===== src/rtl/mem_arb_pkg.sv =====
// Shared types for the unified-memory port arbiter: read-tag owner, tag record, default latency.
// Latency: n/a (types and a pure helper function only).
// Backpressure: n/a.
package mem_arb_pkg;

  localparam int DEFAULT_MEM_LAT = 1;

  typedef enum logic {
    OWN_IF = 1'b0,
    OWN_DM = 1'b1
  } owner_e;

  typedef struct packed {
    logic   valid;
    owner_e owner;
  } tag_t;

  localparam tag_t TAG_NONE = '{valid: 1'b0, owner: OWN_IF};

  // A flush invalidates fetch tags only; data tags pass through untouched.
  function automatic tag_t kill_if(tag_t t, logic flush);
    tag_t r;
    r = t;
    if (flush && (t.owner == OWN_IF)) r.valid = 1'b0;
    return r;
  endfunction

endpackage


===== src/rtl/mem_arb_tag_pipe.sv =====
// Read-tag shift register that follows each read through the fixed-latency memory.
// Latency: DEPTH cycles from tag_i to tag_o.
// Backpressure: none; advances every cycle, flush kills all fetch tags including the incoming one.
module mem_arb_tag_pipe
  import mem_arb_pkg::*;
#(
  parameter int DEPTH = DEFAULT_MEM_LAT
) (
  input  logic clk_i,
  input  logic rst_ni,
  input  logic flush_i,
  input  tag_t tag_i,
  output tag_t tag_o
);

  tag_t tag_q [DEPTH];
  tag_t tag_d [DEPTH];

  // Next stage contents: shift by one, applying the fetch kill at every stage.
  always_comb begin
    tag_d[0] = kill_if(tag_i, flush_i);
    for (int i = 1; i < DEPTH; i++) begin
      tag_d[i] = kill_if(tag_q[i-1], flush_i);
    end
  end

  // Tag storage; reset drops everything in flight.
  always_ff @(posedge clk_i or negedge rst_ni) begin
    if (!rst_ni) begin
      for (int i = 0; i < DEPTH; i++) tag_q[i] <= TAG_NONE;
    end else begin
      for (int i = 0; i < DEPTH; i++) tag_q[i] <= tag_d[i];
    end
  end

  assign tag_o = tag_q[DEPTH-1];

endmodule


===== src/rtl/mem_port_arbiter.sv =====
// Shares one single-ported memory between fetch and data stages; optional fetch starvation guard (ARB_STARVE_GUARD_EN).
// Latency: grant is combinational (same cycle); read data returns MEM_LAT cycles after grant.
// Backpressure: loser of a contested cycle sees gnt low (fetch also sees if_stall_o); one access per cycle.
module mem_port_arbiter
  import mem_arb_pkg::*;
#(
  parameter int ADDR_W     = 8,
  parameter int DATA_W     = 32,
  parameter int MEM_LAT    = DEFAULT_MEM_LAT,
  parameter int STARVE_MAX = 4
) (
  input  logic              clk_i,
  input  logic              rst_ni,
  input  logic              if_req_i,
  input  logic [ADDR_W-1:0] if_addr_i,
  output logic              if_gnt_o,
  output logic              if_rvalid_o,
  output logic [DATA_W-1:0] if_rdata_o,
  output logic              if_stall_o,
  input  logic              flush_i,
  input  logic              dm_req_i,
  input  logic              dm_we_i,
  input  logic [ADDR_W-1:0] dm_addr_i,
  input  logic [DATA_W-1:0] dm_wdata_i,
  output logic              dm_gnt_o,
  output logic              dm_rvalid_o,
  output logic [DATA_W-1:0] dm_rdata_o,
  output logic              mem_en_o,
  output logic              mem_we_o,
  output logic [ADDR_W-1:0] mem_addr_o,
  output logic [DATA_W-1:0] mem_wdata_o,
  input  logic [DATA_W-1:0] mem_rdata_i
);

  logic force_if;
  logic if_gnt;
  logic dm_gnt;
  tag_t new_tag;
  tag_t ret_tag;

  // Data side wins contention unless fetch has been denied long enough.
  assign if_gnt = if_req_i & (~dm_req_i | force_if);
  assign dm_gnt = dm_req_i & ~if_gnt;

`ifdef ARB_STARVE_GUARD_EN
  localparam int CNT_W = (STARVE_MAX < 2) ? 1 : $clog2(STARVE_MAX + 1);
  localparam logic [CNT_W-1:0] CNT_MAX = CNT_W'(STARVE_MAX);

  logic [CNT_W-1:0] starve_q;
  logic [CNT_W-1:0] starve_d;

  assign force_if = (starve_q == CNT_MAX);

  // Count consecutive fetch denials; any fetch grant or idle fetch cycle clears it.
  always_comb begin
    starve_d = '0;
    if (if_req_i && !if_gnt) begin
      starve_d = (starve_q == CNT_MAX) ? CNT_MAX : starve_q + 1'b1;
    end
  end

  // Starvation counter register.
  always_ff @(posedge clk_i or negedge rst_ni) begin
    if (!rst_ni) starve_q <= '0;
    else         starve_q <= starve_d;
  end
`else
  logic unused_starve_cfg;
  assign unused_starve_cfg = ^STARVE_MAX;
  assign force_if = 1'b0;
`endif

  // Memory port driven from whichever requester holds the grant.
  assign mem_en_o    = if_gnt | dm_gnt;
  assign mem_we_o    = dm_gnt & dm_we_i;
  assign mem_addr_o  = if_gnt ? if_addr_i : dm_addr_i;
  assign mem_wdata_o = dm_gnt ? dm_wdata_i : '0;

  assign if_gnt_o   = if_gnt;
  assign dm_gnt_o   = dm_gnt;
  assign if_stall_o = if_req_i & ~if_gnt;

  // Tag for the access issued this cycle; stores never return data.
  always_comb begin
    new_tag = TAG_NONE;
    if (if_gnt) begin
      new_tag = '{valid: 1'b1, owner: OWN_IF};
    end else if (dm_gnt && !dm_we_i) begin
      new_tag = '{valid: 1'b1, owner: OWN_DM};
    end
  end

  mem_arb_tag_pipe #(
    .DEPTH (MEM_LAT)
  ) u_tag_pipe (
    .clk_i   (clk_i),
    .rst_ni  (rst_ni),
    .flush_i (flush_i),
    .tag_i   (new_tag),
    .tag_o   (ret_tag)
  );

  // A fetch return landing in a flush cycle is already stale.
  assign if_rvalid_o = ret_tag.valid & (ret_tag.owner == OWN_IF) & ~flush_i;
  assign dm_rvalid_o = ret_tag.valid & (ret_tag.owner == OWN_DM);
  assign if_rdata_o  = mem_rdata_i;
  assign dm_rdata_o  = mem_rdata_i;

endmodule


===== config.mk =====
export PLATFORM = asap7
export DESIGN_NAME = mem_port_arbiter
export DESIGN_NICKNAME = d
export VERILOG_FILES = /design/src/rtl/mem_arb_pkg.sv /design/src/rtl/mem_arb_tag_pipe.sv /design/src/rtl/mem_port_arbiter.sv
export SDC_FILE = /design/constraint.sdc
export NUM_CORES = 1
export LEC_CHECK = 0
export BUFFER_PORTS_ARGS = -buffer_cell BUFx2_ASAP7_75t_R
export CORE_UTILIZATION = 24
export CORNER = TC
export DETAILED_ROUTE_END_ITERATION = 8
export PLACE_DENSITY_LB_ADDON = 0.3
export SYNTH_ARGS = -nofsm -noshare
export SYNTH_HDL_FRONTEND = slang
export SYNTH_HIERARCHICAL = 1
export SYNTH_MINIMUM_KEEP_SIZE = 0
export SYNTH_SLANG_ARGS = --single-unit

===== constraint.sdc =====
# times in ps, capacitances in fF
create_clock -name clk_i -period 110 [get_ports clk_i]
set_input_delay 11 -clock clk_i [delete_from_list [all_inputs] [get_ports clk_i]]
set_output_delay 11 -clock clk_i [all_outputs]
set_load 5 [all_outputs]

==> run summary, run 1 <==
Setup crit end kind - output port
power per cell area - 14300 nW/um2
Clock Tree Root - BUFx2
share of cells above drive strength 1 - 0.896
vias per cell - 4.91
Max Slew Vio Count - 0
CTS buffer count - 3
CTS tree - built
worst hold-check path type - primary input to register
Port Buffers - 100
grt total ovfl - 0
ANT cells - 0
wire per inst - 1.58 um
Max Fclk - 6.07 GHz
Top Ports - 197
Cell Area, Placed - 15.7 um2
fin worst setup slack - -54.7 ps
max FFs per register - 2
core outline area - 47.0 um2
largest net degree at the start of global routing - 16
synth-to-layout area growth - 57.9%
setup_tns - -141 ps
Peak VDD IR - 1430 uV
number of global-route vias before repair - 1162
Final HPWL DP - 296 um
Final Hold Viols - 0
Reg clk slew, reported paths - 7 ps
Post-DRT Antenna Nets - 0
setup violators final - 10
worst path required time - 99 ps
deepest clock path buffer count - 2
worst-path maximum fanout - 2
worst path arrival time - 154 ps
die width - 9.04 um
yosys warns - 33
Pre-Repair DR Iteration Count - 2
via count - 1144
post-synthesis cell count - 138
Leak Pwr - 19.4 nW
Slew @ Worst Pin - 28.8 ps
Final Instance Area - 18.8 um2
number of DRC markers in iteration 0 - 20
synthesized flop and latch total - 2
Final nets - 271
Overall Global Routing Usage - 0.0531
# DRC - 0
GPL Wtd Cong - 0.524
WL final - 367 um
Clock Sink Count - 2
H-tree Lvls - 1
fill count - 283
Syn Std Cell Area - 11.9 um2
Hold WS - 8.05 ps
global-route wire length before repair - 526 um
count of max-cap constraint violations - 0
Initial Utilization - 0.253
Die Y-Extent - 9.04 um
status - finished with violations
post-synth cell types - 14
Final min period - 165 ps
num rows - 25
unrepaired setup endpoints after global routing - true
Rel. slew slack - 0.910
Tcrit/Tclk final - 1.50
sequential area share after synthesis - 0.0638
Setup CP Type - register to output port
syn_area_per_cell - 0.0861 um2
dpl ws - -35.6 ps
Setup crit start kind - register
die area - 81.6 um2
failing checks - setup timing
## where the power goes
part	switching (W)	internal (W)
Clock	0.0000121	0.0000272
Sequential	0.000000376	0.0000174
Combinational	0.0000976	0.000113
## path summary, 6_finish.rpt
| check | from | to | slack (ps) | cells past startpoint |
|---|---|---|---|---|
| min in group asynchronous | rst_ni | u_tag_pipe/tag_o[1] | 15 | 4 |
| max | u_tag_pipe/tag_o[0] | if_rvalid_o | -55 | 4 |
| min | dm_we_i | u_tag_pipe/tag_o[0] | 8 | 3 |
| max in group asynchronous | rst_ni | u_tag_pipe/tag_o[0] | 81 | 4 |
## final cells by class
cell class / count / area (um2) / share of cell area
repair buffers: 109 / 10.1 / 0.538
multi-input cells: 58 / 5.54 / 0.295
clock buffers: 3 / 0.219 / 0.0117
well taps: 50 / 1.46 / 0.0777
flip-flops and latches: 2 / 0.758 / 0.0404
repair inverters: 1 / 0.146 / 0.00777
tie cells: 2 / 0.0875 / 0.00466
inverters: 8 / 0.452 / 0.0241
## worst max-delay path: stages (launching register included)
cell and delay [ps]:
DFFASRHQNx1 52, INVx1 14, INVx1 11, AND3x4 24, BUFx6f 19
## stage by stage
step           std cells  utilization  total power, W
6_report             233        0.399        0.000268
5_1_grt              233        0.399        0.000279
4_1_cts              231        0.391        0.000267
3_5_place_dp         221        0.333        0.000191
3_3_place_gp         221        0.333        0.000191
2_1_floorplan        139            -        0.000230
## Yosys cell counts
cell type,n,area [um2]
OA21x2,2,0.204
TIEHIx1,1,0.0437
BUFx4f,1,0.117
BUFx3,1,0.0875
OR2x6,1,0.175
AO21x2,8,0.816
AND3x1,9,0.787
INVx1,7,0.306
NAND2x2,1,0.146
BUFx2,67,4.88
AND2x2,36,3.15
BUFx12f,1,0.262
INVx8,1,0.146
DFFASRHQNx1,2,0.758
## cells by family after synthesis
| logic type | Yosys count | share of synthesized area |
|---|---|---|
| AND/OR/NAND/NOR | 47 | 0.358 |
| AO/OA/AOI/OAI | 10 | 0.0859 |
| buffers and inverters | 78 | 0.488 |
| flip-flops | 2 | 0.0638 |
| other | 1 | 0.00368 |
## layout by cell type, fill, tap and decap left out, drive strengths merged
| cell type | instances |
|---|---|
| AND3 | 9 |
| TIEHI | 2 |
| BUF | 112 |
| OA21 | 2 |
| NAND2 | 2 |
| AND2 | 36 |
| AO21 | 8 |
| OR2 | 1 |
| INV | 9 |
| DFFASRHQN | 2 |
## metal layers
layer,routed length (um),part of all wire,GRT usage,vias up
M7,0,0,0,-
M5,48,0.13,0.0403,39
M6,9,0.025,0.0168,0
M3,131,0.36,0.0839,117
M1,-,-,-,443
M4,73,0.20,0.0536,108
M2,103,0.28,0.0809,437
## repair_timing
| item | in CTS | in global routing |
|---|---|---|
| pin swaps | 3 | 2 |
| hold buffers | 3 | 0 |
| endpoints found under the hold margin | 2 | 0 |
| setup endpoints to repair | 47 | 36 |
| resized for setup | 80 | 7 |
| setup buffers | 1 | 0 |
| cloned | 3 | 2 |
(Power assumes the default switching activity.)
==> run 2, diff against run 1 <==
--- a/config.mk
+++ b/config.mk
@@ -6,9 +6,11 @@
 export NUM_CORES = 1
 export LEC_CHECK = 0
 export BUFFER_PORTS_ARGS = -buffer_cell BUFx2_ASAP7_75t_R
+export CORE_ASPECT_RATIO = 0.8
 export CORE_UTILIZATION = 24
 export CORNER = TC
 export DETAILED_ROUTE_END_ITERATION = 8
+export GPL_ROUTABILITY_DRIVEN = 0
 export PLACE_DENSITY_LB_ADDON = 0.3
 export SYNTH_ARGS = -nofsm -noshare
 export SYNTH_HDL_FRONTEND = slang
==> run 2 against run 1 <==
  * The flow still finishes with violations (setup timing)
  * Largest power group unchanged
  * Wire length is 1.6% lower
  * Non-clock buffer count stayed put
  * Maximum frequency hardly changed
  * Clock power hardly changed
  * Via count is 0.52% higher
==> run summary, run 2 (same netlist as run 1, synthesis figures left out) <==
commonest non-fill, non-tap cells in the layout - BUFx2, AND2x2, BUFx3
setup violators final - 10
Leak Pwr - 20.8 nW
Hold WS - 8.43 ps
unrepaired setup endpoints after global routing - true
max FFs per register - 2
ANT cells - 0
share of cells above drive strength 1 - 0.896
Die Y-Extent - 8.29 um
power per cell area - 14300 nW/um2
Setup crit start kind - register
number of global-route vias before repair - 1255
Pre-Repair DR Iteration Count - 3
Top Ports - 197
# DRC - 0
synth-to-layout area growth - 63.1%
count of max-cap constraint violations - 0
via count - 1150
Reg clk slew, reported paths - 7 ps
Post-DRT Antenna Nets - 0
failing checks - setup timing
Final HPWL DP - 274 um
Tcrit/Tclk final - 1.50
Rel. slew slack - 0.914
deepest clock path buffer count - 2
number of DRC markers in iteration 0 - 9
dpl ws - -58.2 ps
fill count - 261
worst path required time - 99 ps
vias per cell - 5.02
Clock Tree Root - BUFx2
Peak VDD IR - 2570 uV
Setup crit end kind - output port
Overall Global Routing Usage - 0.0536
worst-path maximum fanout - 2
Setup CP Type - register to output port
Final min period - 165 ps
worst path arrival time - 154 ps
H-tree Lvls - 1
Slew @ Worst Pin - 27.4 ps
Cell Area, Placed - 15.4 um2
WL final - 361 um
status - finished with violations
grt total ovfl - 0
die area - 81.8 um2
Initial Utilization - 0.244
Clock Sink Count - 2
die width - 9.87 um
CTS tree - built
global-route wire length before repair - 559 um
Final Instance Area - 19.4 um2
Port Buffers - 100
Max Fclk - 6.08 GHz
core outline area - 48.6 um2
commonest non-fill, non-tap cell in the layout - BUFx2
worst hold-check path type - primary input to register
Max Slew Vio Count - 0
Power Total - 0.000277 W
Final nets - 271
num rows - 23
fin worst setup slack - -54.5 ps
wire per inst - 1.58 um
Final Hold Viols - 0
largest net degree at the start of global routing - 13
CTS buffer count - 3
run 2: cell types whose count changed in the layout (fill, tap and decap cells not counted):
cell    before  now
BUFx6f      14   21
AND2x2      36   30
AND2x4       0    6
BUFx3       33   30
BUFx2       60   58
BUFx4f       2    0
run 2: repair_timing:
action                                  4_1_cts  5_1_grt
endpoints found under the setup margin       48       42
endpoints found under the hold margin         2        0
gates resized for setup                      93       15
hold buffers                                  3        0
setup buffers                                 3        0
pin swaps                                    10        7
gates cloned                                  5        0
run 2: power breakdown:
part | internal, W | total, W | switching (W)
clock network | 0.0000272 | 0.0000395 | 0.0000123
logic | 0.000120 | 0.000220 | 0.0000999
registers | 0.0000174 | 0.0000178 | 0.000000375
run 2: path summary, 6_finish.rpt:
check                      slack [ps]  depth (start not counted)                  end                 from
max                               -55                          4          if_rvalid_o  u_tag_pipe/tag_o[0]
min                                 8                          3  u_tag_pipe/tag_o[0]              dm_we_i
max in group asynchronous          81                          4  u_tag_pipe/tag_o[0]               rst_ni
min in group asynchronous          15                          4  u_tag_pipe/tag_o[1]               rst_ni
run 2: layout make-up:
type | instances | area, um2 | area share
clock buffer | 3 | 0.219 | 0.0113
timing repair inverter | 1 | 0.146 | 0.00752
tap | 46 | 1.34 | 0.0692
tie | 2 | 0.0875 | 0.00451
timing repair buffer | 109 | 10.5 | 0.541
multi-input combinational | 58 | 5.89 | 0.304
inverter | 8 | 0.452 | 0.0233
sequential | 2 | 0.758 | 0.0391
run 2: critical path: stages, from the launching register on:
cell and delay [ps]:
DFFASRHQNx1 52, INVx1 14, INVx1 10, AND3x4 24, BUFx6f 19
run 2: metrics by stage:
stage / std cells / utilization / setup TNS, ps
floorplan: 139 / - / -4.16
global placement: 216 / 0.317 / -2034
detailed placement: 216 / 0.317 / -2024
CTS: 230 / 0.397 / -179
global route: 229 / 0.399 / -188
finish: 229 / 0.399 / -142
run 2: layer usage:
layer,up-vias,part of all wire,GRT usage,wire (um)
M3,124,0.33,0.0840,119
M2,440,0.29,0.0835,103
M4,90,0.19,0.0474,70
M1,443,-,-,-
M5,53,0.15,0.0429,54
M6,0,0.036,0.0226,13
M7,-,0,0,0
==> run 3, diff against run 2 <==
--- a/config.mk
+++ b/config.mk
@@ -7,13 +7,11 @@
 export LEC_CHECK = 0
 export BUFFER_PORTS_ARGS = -buffer_cell BUFx2_ASAP7_75t_R
 export CORE_ASPECT_RATIO = 0.8
-export CORE_UTILIZATION = 24
+export CORE_UTILIZATION = 23
 export CORNER = TC
 export DETAILED_ROUTE_END_ITERATION = 8
 export GPL_ROUTABILITY_DRIVEN = 0
 export PLACE_DENSITY_LB_ADDON = 0.3
 export SYNTH_ARGS = -nofsm -noshare
 export SYNTH_HDL_FRONTEND = slang
-export SYNTH_HIERARCHICAL = 1
-export SYNTH_MINIMUM_KEEP_SIZE = 0
 export SYNTH_SLANG_ARGS = --single-unit
==> run 3 against run 2 <==
  * The flow still finishes with violations (setup timing)
  * Non-clock buffer count is 12 higher
  * Power increased by 2.5%
  * Clock-buffer cell count unchanged
  * Final area grew 3.9%
  * Setup slack better by 1.3 ps
  * Final cell count up 3.1%
  * Synthesized area down 3.6%
  * Wire length is 12% higher
  * Sequential power about the same
  * Critical path type unchanged
==> run summary, run 3 <==
top-count cell post-synth - BUFx2
WL final - 404 um
synth cell count leaders - BUFx2, AND2x2, AND3x1
core outline area - 48.6 um2
Reg clk slew, reported paths - 7 ps
Synth Flop Type - DFFASRHQNx1
worst-path maximum fanout - 2
dpl ws - -30.8 ps
largest net degree at the start of global routing - 19
Final min period - 163 ps
yosys warns - 1
Max Fclk - 6.13 GHz
Initial Utilization - 0.236
sequential share of power - 0.063
failing checks - setup timing
Final nets - 278
commonest non-fill, non-tap cells in the layout - BUFx2, BUFx3, AND2x2
num rows - 23
synth-to-layout area growth - 75.7%
M4 Wirelength - 55 um
CTS buffer count - 3
synthesized flop and latch total - 2
die area - 82.2 um2
wire per inst - 1.71 um
worst hold-check path type - primary input to register
power per cell area - 14100 nW/um2
global-route wire length before repair - 543 um
register area - 0.758 um2
# DRC - 0
sequential area share after synthesis - 0.0662
Rel. slew slack - 0.907
Sw Pwr - 0.000114 W
Clock Sink Count - 2
fill count - 275
setup_tns - -142 ps
post-synth cell types - 14
Port Buffers - 100
unrepaired setup endpoints after global routing - true
Detail Route M3 WL - 136 um
fin worst setup slack - -53.2 ps
clock network power share - 0.139
Final Hold Viols - 0
ANT cells - 0
internal power - 0.000170 W
post-synthesis cell count - 133
Leak Pwr - 21.5 nW
Post-DRT Antenna Nets - 0
CTS tree - built
Tcrit/Tclk final - 1.48
setup violators final - 10
via count - 1209
Pre-Repair DR Iteration Count - 4
share of cells above drive strength 1 - 0.905
number of DRC markers in iteration 0 - 17
commonest non-fill, non-tap cell in the layout - BUFx2
Top Metal Used - M6
Gate power share - 0.798
syn_area_per_cell - 0.0862 um2
Final HPWL DP - 284 um
die width - 9.89 um
Clock Tree Root - BUFx2
Die Y-Extent - 8.31 um
Slew @ Worst Pin - 29.9 ps
deepest clock path buffer count - 2
worst path required time - 99 ps
Setup crit start kind - register
vias per cell - 5.12
cell taking the most area after synthesis - BUFx2
Setup crit end kind - output port
sw frac - 0.402
H-tree Lvls - 1
Setup CP Type - register to output port
Top Ports - 197
Max Slew Vio Count - 0
count of max-cap constraint violations - 0
number of global-route vias before repair - 1215
max FFs per register - 2
Overall Global Routing Usage - 0.0520
grt total ovfl - 0
multi-input logic area - 5.39 um2
status - finished with violations
ys async rst share - 1.00
worst path arrival time - 152 ps
M2 Routed Length - 137 um
Peak VDD IR - 2720 uV
synth top area cells - BUFx2, AND2x2, AO21x2
Syn Std Cell Area - 11.5 um2
top cell type's share of synthesized area - 0.433
==> run 3: cell types whose count changed in the layout (fill, tap and decap cells not counted), sizes merged <==
| cell | delta |
|---|---|
| BUF | +12 |
| AND2 | -2 |
| NOR2 | +2 |
| INV | -4 |
| OA21 | -2 |
| OAI22 | +1 |
==> run 3: path summary, 6_finish.rpt <==
| kind | start | slack, ps | endpoint | cells after the start |
|---|---|---|---|---|
| max | u_tag_pipe.tag_o[1] | -53 | if_rvalid_o | 3 |
| max in group asynchronous | rst_ni | 81 | u_tag_pipe.tag_o[1] | 4 |
| min | dm_we_i | 7 | u_tag_pipe.tag_o[1] | 3 |
| min in group asynchronous | rst_ni | 15 | u_tag_pipe.tag_o[0] | 4 |
==> run 3: kinds of logic (layout without fill, tap and decap cells) <==
kind of cell           after synthesis  after routing  synth area share
other                                1              2           0.00382
buffers and inverters               74            129             0.482
AOI/OAI and AO/OA                    9              9            0.0840
DFF                                  2              2            0.0662
and+or+nand+nor                     47             48             0.364
==> run 3: layout make-up <==
class                   count  area share
repair buffers            121       0.592
clock buffers               3      0.0109
tie cells                   2     0.00434
well taps                  46      0.0666
multi-input cells          57       0.268
inverters                   4      0.0138
flip-flops and latches      2      0.0377
repair inverters            1     0.00724
==> run 3: power groups by stage <==
| stage | logic [W] | clock network [W] | registers (W) |
|---|---|---|---|
| 3_5_place_dp | 0.000172 | 0 | 0.0000182 |
| 3_3_place_gp | 0.000172 | 0 | 0.0000182 |
| 5_1_grt | 0.000234 | 0.0000418 | 0.0000181 |
| 4_1_cts | 0.000204 | 0.0000401 | 0.0000180 |
| 2_1_floorplan | 0.000205 | 0 | 0.0000183 |
| 6_report | 0.000226 | 0.0000394 | 0.0000180 |
==> run 3: worst max-delay path: stages, from the launching register on <==
cell	delay [ps]
DFFASRHQNx1	58
INVx1	15
AND3x4	27
BUFx6f	19
==> run 3: layer usage <==
| metal | vias to the layer above | global-route usage |
|---|---|---|
| M6 | 0 | 0.0312 |
| M3 | 121 | 0.0832 |
| M5 | 55 | 0.0361 |
| M7 | - | 0 |
| M2 | 474 | 0.0852 |
| M1 | 456 | - |
| M4 | 103 | 0.0385 |
==> run 3: metrics by stage <==
step	total power (W)	area [um2]	util	std cells	hold slack, ps
after global routing	0.000294	20.1	0.414	236	7.81
after floorplan	0.000223	11.6	-	134	-10.2
after global placement	0.000190	15.5	0.319	216	3.46
after CTS	0.000262	18.1	0.372	229	7.22
final	0.000284	20.1	0.414	236	7.00
after detailed placement	0.000190	15.5	0.319	216	3.45
==> run 3: what timing repair did <==
action | in CTS | in global routing
setup buffers | 2 | 0
setup endpoints to repair | 47 | 41
endpoints found under the hold margin | 4 | 1
pin swaps | 2 | 2
gates cloned | 3 | 7
hold buffers | 5 | 1
resized for setup | 61 | 51
